`config.mk`:
```
export PLATFORM = ihp-sg13g2
export DESIGN_NAME = poz_minmax_tracker
export DESIGN_NICKNAME = d
export VERILOG_FILES = /design/src/rtl/poz_pkg.sv /design/src/rtl/POZ_COMPARE.sv /design/src/rtl/poz_minmax_tracker.sv
export SDC_FILE = /design/constraint.sdc
export NUM_CORES = 1
export LEC_CHECK = 0
export BUFFER_PORTS_ARGS = -buffer_cell sg13g2_buf_2
export CORE_UTILIZATION = 48
export CTS_BUF_LIST = sg13g2_buf_2
export DETAILED_ROUTE_END_ITERATION = 8
export HOLD_SLACK_MARGIN = 0.15
export PLACE_DENSITY_LB_ADDON = 0.1
export SETUP_SLACK_MARGIN = 0.1
export SLEW_MARGIN = 20
export SYNTH_ARGS = -nofsm -noshare
export SYNTH_HDL_FRONTEND = slang
export SYNTH_SLANG_ARGS = --single-unit
```
`constraint.sdc`:
```
create_clock -name clk -period 1.17 [get_ports clk]
set_input_delay 0 -clock clk [delete_from_list [all_inputs] [get_ports clk]]
set_output_delay 0 -clock clk [all_outputs]
set_load 0.005 [all_outputs]
```
`src/rtl/poz_pkg.sv`:
```
// Shared definitions for the POZ comparator datapath: sample width, comparator flag
// encoding and the min/max tracker FSM state constants.
package poz_pkg;

    localparam int unsigned POZ_W = 4;

    // Comparator flags packed as {x, y, z}: x = a>b, y = a<b, z = a==b (one-hot).
    localparam logic [2:0] POZ_GT = 3'b100;
    localparam logic [2:0] POZ_LT = 3'b010;
    localparam logic [2:0] POZ_EQ = 3'b001;

    localparam logic [1:0] StIdle  = 2'd0;
    localparam logic [1:0] StAccum = 2'd1;
    localparam logic [1:0] StDone  = 2'd2;

endpackage

```
`src/rtl/POZ_COMPARE.sv`:
```
// Combinational 4-bit unsigned comparator cell with bit-split operand ports and
// one-hot greater/less/equal flags.
module POZ_COMPARE
    import poz_pkg::*;
(
    input  logic a_0,
    input  logic a_1,
    input  logic a_2,
    input  logic a_3,
    input  logic b_0,
    input  logic b_1,
    input  logic b_2,
    input  logic b_3,
    output logic x,
    output logic y,
    output logic z
);

    logic [POZ_W-1:0] a;
    logic [POZ_W-1:0] b;
    logic [2:0]       flags;

    assign a = {a_3, a_2, a_1, a_0};
    assign b = {b_3, b_2, b_1, b_0};

    always_comb begin
        flags = POZ_EQ;
        if (a > b) begin
            flags = POZ_GT;
        end else if (a < b) begin
            flags = POZ_LT;
        end
    end

    assign {x, y, z} = flags;

endmodule

```
`src/rtl/poz_minmax_tracker.sv`:
```
// Frame-level running max/min/count tracker built on two POZ_COMPARE cells.
// Define POZ_MINMAX_INDEX_EN to add the first-occurrence max/min index outputs.
module poz_minmax_tracker
    import poz_pkg::*;
#(
    parameter int unsigned W     = POZ_W,
    parameter int unsigned CNT_W = 8
) (
    input  logic             clk,
    input  logic             rst,
    input  logic             s_valid,
    output logic             s_ready,
    input  logic [W-1:0]     s_data,
    input  logic             s_last,
    output logic             m_valid,
    input  logic             m_ready,
    output logic [W-1:0]     m_max,
    output logic [W-1:0]     m_min,
    output logic [CNT_W-1:0] m_count
`ifdef POZ_MINMAX_INDEX_EN
    ,
    output logic [CNT_W-1:0] m_max_idx,
    output logic [CNT_W-1:0] m_min_idx
`endif
);

    localparam logic [CNT_W-1:0] CntMax = '1;

    logic [1:0]       state_q, state_d;
    logic [W-1:0]     max_q, max_d;
    logic [W-1:0]     min_q, min_d;
    logic [CNT_W-1:0] count_q, count_d;
    logic [2:0]       flags_max;
    logic [2:0]       flags_min;
    logic             accept;

`ifdef POZ_MINMAX_INDEX_EN
    logic [CNT_W-1:0] max_idx_q, max_idx_d;
    logic [CNT_W-1:0] min_idx_q, min_idx_d;
    logic [CNT_W-1:0] idx_pos;

    // Once the counter has saturated the true position is unknown; pin it below the cap.
    assign idx_pos = (count_q == CntMax) ? CntMax - CNT_W'(1) : count_q;
`endif

    POZ_COMPARE u_cmp_max (
        .a_0 (s_data[0]),
        .a_1 (s_data[1]),
        .a_2 (s_data[2]),
        .a_3 (s_data[3]),
        .b_0 (max_q[0]),
        .b_1 (max_q[1]),
        .b_2 (max_q[2]),
        .b_3 (max_q[3]),
        .x   (flags_max[2]),
        .y   (flags_max[1]),
        .z   (flags_max[0])
    );

    POZ_COMPARE u_cmp_min (
        .a_0 (s_data[0]),
        .a_1 (s_data[1]),
        .a_2 (s_data[2]),
        .a_3 (s_data[3]),
        .b_0 (min_q[0]),
        .b_1 (min_q[1]),
        .b_2 (min_q[2]),
        .b_3 (min_q[3]),
        .x   (flags_min[2]),
        .y   (flags_min[1]),
        .z   (flags_min[0])
    );

    assign s_ready = (state_q == StIdle) || (state_q == StAccum);
    assign m_valid = (state_q == StDone);
    assign accept  = s_valid && s_ready;

    always_comb begin
        state_d = state_q;
        max_d   = max_q;
        min_d   = min_q;
        count_d = count_q;
`ifdef POZ_MINMAX_INDEX_EN
        max_idx_d = max_idx_q;
        min_idx_d = min_idx_q;
`endif
        case (state_q)
            StIdle: begin
                if (accept) begin
                    max_d   = s_data;
                    min_d   = s_data;
                    count_d = CNT_W'(1);
`ifdef POZ_MINMAX_INDEX_EN
                    max_idx_d = '0;
                    min_idx_d = '0;
`endif
                    state_d = s_last ? StDone : StAccum;
                end
            end
            StAccum: begin
                if (accept) begin
                    // Ties keep the stored value so the first occurrence wins.
                    if (flags_max == POZ_GT) begin
                        max_d = s_data;
`ifdef POZ_MINMAX_INDEX_EN
                        max_idx_d = idx_pos;
`endif
                    end
                    if (flags_min == POZ_LT) begin
                        min_d = s_data;
`ifdef POZ_MINMAX_INDEX_EN
                        min_idx_d = idx_pos;
`endif
                    end
                    if (count_q != CntMax) begin
                        count_d = count_q + CNT_W'(1);
                    end
                    if (s_last) begin
                        state_d = StDone;
                    end
                end
            end
            StDone: begin
                if (m_ready) begin
                    state_d = StIdle;
                end
            end
            default: begin
                state_d = StIdle;
            end
        endcase
    end

    always_ff @(posedge clk) begin
        if (rst) begin
            state_q <= StIdle;
            max_q   <= '0;
            min_q   <= '0;
            count_q <= '0;
`ifdef POZ_MINMAX_INDEX_EN
            max_idx_q <= '0;
            min_idx_q <= '0;
`endif
        end else begin
            state_q <= state_d;
            max_q   <= max_d;
            min_q   <= min_d;
            count_q <= count_d;
`ifdef POZ_MINMAX_INDEX_EN
            max_idx_q <= max_idx_d;
            min_idx_q <= min_idx_d;
`endif
        end
    end

    assign m_max   = max_q;
    assign m_min   = min_q;
    assign m_count = count_q;
`ifdef POZ_MINMAX_INDEX_EN
    assign m_max_idx = max_idx_q;
    assign m_min_idx = min_idx_q;
`endif

endmodule

```
==> impl_metrics.yaml, run 1 <==
status:
  status: "completed"
yosys:
  synth-seq-cells: 18
  ys_types: 20
  yosys_warnings: 1
  yosysSeqAreaShare_pct: 45.8
  netlist_top_cells_area: "dfrbpq_1 46%, nor2b_1 8.0%, mux2_1 5.7%"
  netlist_area_um2: 1930
  synthCells: 128
  yosysTopAreaCell: "dfrbpq_1"
  yosysTopAreaCellShare_pct: 45.8
  synth.avg_cell_area_um2: 15.0
clock_network:
  ctsLongestPathBuffers: 2
  cts_buffers: 5
  htree_levels: 2
  clock_latency_ns: 0.19
  cts_root_buf: "buf_2"
  clock-sinks: 18
  cts_tree: "built"
  path_clk_slew_ns: 0.06
min_path:
  hold_path.startpoint: "rst"
  min_to: "m_count[5]$_SDFFE_PP0P_"
  hold_path_class: "input port to register"
  whs_path_depth: 3
detailed_routing:
  drt_iter0_markers: 43
  num_vias: 1085
  wl_mm: 3.97
  avgViaCountPerCell: 5.34
  wl_per_cell_um: 19.5
  dr.pass1.iters: 4
  drc: 0
  ant_nets: 0
floorplanning:
  nWellTaps: 0
  die_area_um2: 9670
  core-area_um2: 3800
  boundaryPins: 27
  die_h_um: 98.3
  rows: 16
  initial_core_util_pct: 50.6
  dieWidth_um: 98.3
global_routing:
  antenna_found_initial: 0
  grt_pass1_vias: 1046
  grt_pass1_wl_mm: 6.35
  grt_usage_pct: 6.27
  grt_overflow_total: 0
  grt_max_degree: 9
critical_path:
  crit_family: "simple AND/OR/NAND/NOR gates"
  critPathMaxStageDelay_ns: 0.26
  crit_path_end_kind: "register"
  critical_path_depth: 5
  cpMostUsedCell: "nor4_2"
  required_ns: 1.25
  path_buf_inv: 0
  cp-start-kind: "register"
  cp_slowest_cell: "nor4_2"
  r2r_start: "m_max[1]$_SDFFE_PP0P_"
  r2r_cells: 5
  path_cells: "nor2b_2 -> nor4_2 -> nor4_2 -> nor4_2 -> mux2_1"
  startpoint: "m_max[1]$_SDFFE_PP0P_"
  path_max_fanout: 3
  reg2reg_to: "m_max[2]$_SDFFE_PP0P_"
  critical_path_arrival_ns: 1.20
  critPathKind: "register to register"
  rrSetupSlack_ns: 0.05
sta:
  rsz0062_at_grt: "true"
  min_period_ns: 1.12
  drv_fanout: 0
  maxSlewHeadroom_pct: 90.2
  setup_viol: 0
  maxSlewViolCount: 0
  holdWs_ns: 0.180
  clock.fmax_ghz: 0.892
  min_period_over_period_pct: 95.8
  worst_slew_pin_slew_ns: 0.247
  finalHoldViolations: 0
  fin_skew_ns: 0.00860
power:
  p_sw_mw: 0.236
  ir_drop_mv: 6.48
  powerDensity_nw_per_um2: 473
  swShare_pct: 18.2
  pwr-share-seq_pct: 67.7
  intPower_mw: 1.06
  leakagePower_nw: 85.0
  p_comb_share_pct: 15.0
  p_clk_share_pct: 17.3
placed_design:
  port_buffers: 26
  dp_hpwl_mm: 2.85
  gp_congestion: 0.529
cells_and_area:
  fin_nets: 212
  antenna_cells: 0
  final_util_pct: 72.1
  syn2layout_area_growth_pct: 42.4
  drive_gt1_share_pct: 30.5
flow_run:
  drv_cap: 0
[per-layer routing]
metal   routed length, µm  global-route usage [%]  vias up
Metal1                  -                       -      580
Metal2               2150                    16.9      476
Metal3               1680                    9.21       29
Metal4                141                       0        0
Metal5                  0                       0        -
[cell usage in the layout, fill, tap and decap left out, types with 4 or more instances in the layout]
| cell type | n |
|---|---|
| nand2_1 | 6 |
| nor2b_1 | 15 |
| a21oi_1 | 7 |
| a21oi_2 | 4 |
| tiehi | 18 |
| nor2_1 | 9 |
| buf_2 | 36 |
| or4_2 | 4 |
| o21ai_1 | 9 |
| dfrbpq_1 | 9 |
| inv_1 | 10 |
| nor3_1 | 5 |
| buf_1 | 18 |
| mux2_1 | 6 |
| dlygate4sd3_1 | 15 |
| nand4_1 | 7 |
| dfrbpq_2 | 9 |
[logic make-up (layout without fill, tap and decap cells)]
group | Yosys count | after routing | share of synthesized area [%]
compound gates | 21 | 21 | 10.6
buf+inv | 22 | 80 | 7.82
flops | 18 | 18 | 45.8
mux | 6 | 6 | 5.66
other cells | 1 | 18 | 0.377
simple gates | 60 | 60 | 29.8
[power by group through the flow]
stage,Sequential (mW),Clock (mW),Combinational (mW)
6_report,0.879,0.224,0.195
5_1_grt,0.879,0.265,0.214
4_1_cts,0.876,0.235,0.188
3_5_place_dp,0.889,0,0.149
3_3_place_gp,0.889,0,0.146
2_1_floorplan,0.885,0,0.102
[worst register-to-register path, stage by stage, from the launching register on]
cell	delay, ns
dfrbpq_2	0.20
nor2b_2	0.09
nor4_2	0.17
nor4_2	0.08
nor4_2	0.26
mux2_1	0.22
[stage by stage]
stage / worst slack [ns] / power (mW) / cells / cell area, µm² / setup TNS (ns)
CTS: 0.0732 / 1.30 / 200 / 2690 / 0
global route: -0.0296 / 1.36 / 203 / 2740 / -0.0970
floorplan: 0.0580 / 0.987 / 145 / 2070 / 0
detailed placement: 0.00826 / 1.04 / 171 / 2300 / 0
global placement: 0.0152 / 1.03 / 171 / 2300 / 0
finish: 0.0487 / 1.30 / 203 / 2740 / 0
[synth_stat cells, drive strengths merged]
cell,instances
nand2,6
nand2b,4
nor2b,17
tiehi,1
nand3,2
inv,9
nand4,7
a21oi,11
buf,13
mux2,6
dfrbpq,18
or4,4
o21ai,9
a22oi,1
and4,1
nor2,9
nor4,4
nor3,6
[sequential cells by signal, summed over array words and instances, names as in the netlist]
signal / cells
m_count: 8
m_max: 4
m_min: 4
state_q: 2
[layout make-up]
type	instances	area, µm²
repair buffers	64	657
clock buffers	5	45.4
inverters	9	50.8
tie cells	18	131
clock inverters	2	10.9
fillers	176	1060
flip-flops and latches	18	898
multi-input cells	87	949
[worst max-delay path by stage]
| stage | to | slack, ns |
|---|---|---|
| 6_report | m_max[2]$_SDFFE_PP0P_ | 0.05 |
| 5_1_grt | m_count[1]$_SDFFE_PP0P_ | -0.03 |
| 4_1_cts | m_max[1]$_SDFFE_PP0P_ | 0.07 |
| 3_5_place_dp | m_max[2]$_SDFFE_PP0P_ | 0.008 |
| 3_3_place_gp | m_max[0]$_SDFFE_PP0P_ | 0.02 |
| 2_1_floorplan | m_count[3]$_SDFFE_PP0P_ | 0.06 |
[timing repair]
item / CTS / global route
gates resized for setup: 9 / 10
setup endpoints to repair: 10 / 15
pin swaps: 6 / 12
hold buffers: 15 / 0
gates cloned: 0 / 0
endpoints found under the hold margin: 10 / 0
setup buffers: 7 / 3
No activity file was read; power rests on OpenSTA's default activity.
==> run 2, diff against run 1 <==
==> constraint.sdc (replaced) <==
create_clock -name clk -period 1.17 [get_ports clk]
set_input_delay 0.234 -clock clk [delete_from_list [all_inputs] [get_ports clk]]
set_output_delay 0.234 -clock clk [all_outputs]
set_load 0.005 [all_outputs]
==> impl_metrics.yaml, run 2 (synthesized netlist as in run 1, its figures left out) <==
cells_and_area:
  syn2layout_area_growth_pct: 33.2
  final_util_pct: 67.4
  layout_commonest_cell: "buf_2"
  fin_nets: 203
  drive_gt1_share_pct: 33.3
  final_cell_mix: "40 x buf_2, 20 x buf_1, 18 x tiehi"
  largest_reg_flops: 8
  antenna_cells: 0
power:
  fin_total_pwr_mw: 1.31
  powerDensity_nw_per_um2: 509
  leakagePower_nw: 88.1
  ir_drop_mv: 4.39
detailed_routing:
  dr.pass1.iters: 4
  ant_nets: 0
  num_vias: 1042
  wirelength_metal2_mm: 2.17
  avgViaCountPerCell: 5.34
  wl_metal3_mm: 1.71
  drc: 0
  drt_iter0_markers: 72
  route.metal4.wl_um: 61
  wl_per_cell_um: 20.2
  wl_mm: 3.94
placed_design:
  port_buffers: 26
  dp_worst_setup_slack_ns: -0.0916
  gp_congestion: 0.530
  dp_hpwl_mm: 2.92
clock_network:
  clock_latency_ns: 0.20
  clock-sinks: 18
  cts_hold_buf: 0
  path_clk_slew_ns: 0.07
  htree_levels: 2
  cts_buffers: 5
  ctsLongestPathBuffers: 2
  cts_tree: "built"
  cts_root_buf: "buf_2"
sta:
  clock.fmax_ghz: 0.853
  setup_tns_ns: -0.00299
  min_period_over_period_pct: 100
  setup_viol: 1
  maxSlewHeadroom_pct: 92.0
  rsz0062_at_grt: "true"
  setup_slack_ns: -0.00299
  holdWs_ns: 0.224
  fin_skew_ns: 0.0209
  maxSlewViolCount: 0
  drv_fanout: 0
  min_period_ns: 1.17
  worst_slew_pin_slew_ns: 0.200
  finalHoldViolations: 0
floorplanning:
  dieWidth_um: 98.3
  die_area_um2: 9670
  core-area_um2: 3800
  rows: 16
  boundaryPins: 27
  die_h_um: 98.3
  nWellTaps: 0
  initial_core_util_pct: 50.6
critical_path:
  path_max_fanout: 3
  reg2reg_to: "m_count[6]$_SDFFE_PP0P_"
  r2r_cells: 8
  crit_path_end: "m_count[6]$_SDFFE_PP0P_"
  startpoint: "m_count[3]$_SDFFE_PP0P_"
  critPathKind: "register to register"
  critical_path_arrival_ns: 1.24
  required_ns: 1.24
  r2r_start: "m_count[3]$_SDFFE_PP0P_"
  cp-start-kind: "register"
  rrSetupSlack_ns: -0.003
  crit_path_end_kind: "register"
global_routing:
  grt_pass1_vias: 1026
  grt_overflow_total: 0
  grt_usage_pct: 5.85
  antenna_found_initial: 0
  grt_max_degree: 9
  grt_pass1_wl_mm: 6.11
flow_run:
  drv_cap: 0
status:
  violations: "negative setup slack"
  status: "finished, violations left"
min_path:
  hold_path.startpoint: "s_last"
  hold_path_class: "input port to register"
-- run 2: layout make-up --
| class | instances | area, µm² |
|---|---|---|
| clock buffer | 6 | 54.4 |
| clock inverter | 2 | 10.9 |
| fill | 203 | 1240 |
| inverter | 9 | 49.0 |
| multi-input combinational | 87 | 956 |
| sequential | 18 | 894 |
| tie | 18 | 131 |
| timing repair buffer | 55 | 468 |
-- run 2: timing repair --
action	in CTS	in global routing
pin swaps	6	11
cloned	0	0
resized for setup	7	10
endpoints found under the setup margin	10	14
setup buffers	6	5
-- run 2: worst min path at each step --
stage | endpoint | slack [ns] | cells past startpoint
global route | state_q[1]$_SDFFE_PP0P_ | 0.22 | 3
CTS | state_q[1]$_SDFFE_PP0P_ | 0.22 | 3
finish | state_q[1]$_SDFFE_PP0P_ | 0.22 | 3
detailed placement | state_q[0]$_SDFFE_PP0P_ | 0.26 | 1
global placement | state_q[0]$_SDFFE_PP0P_ | 0.26 | 1
floorplan | state_q[0]$_SDFFE_PP0P_ | 0.25 | 1
-- run 2: where the power goes --
group          total [mW]  switching [mW]  internal [mW]
combinational       0.176          0.0890         0.0867
sequential          0.877          0.0143          0.862
clock               0.253           0.146          0.107
total                1.31           0.250           1.06
-- run 2: worst max-delay path, stage by stage (launching register included) --
cell and delay [ns]:
dfrbpq_2 0.19, and4_2 0.20, nand4_1 0.13, o21ai_1 0.17, buf_1 0.11, buf_1 0.06
buf_2 0.08, a21oi_2 0.04, nor3_2 0.09
-- run 2: metal layers --
metal   up-vias  global-route usage, %  share of wire, %
Metal5        -                      0                 0
Metal4        0                      0               1.5
Metal3       18                   9.21                43
Metal2      463                   14.9                55
Metal1      561                      -                 -
-- run 2: through the flow --
stage | area (µm²) | std cells
global route | 2560 | 195
finish | 2560 | 195
CTS | 2480 | 190
detailed placement | 2340 | 176
global placement | 2340 | 176
floorplan | 2070 | 145
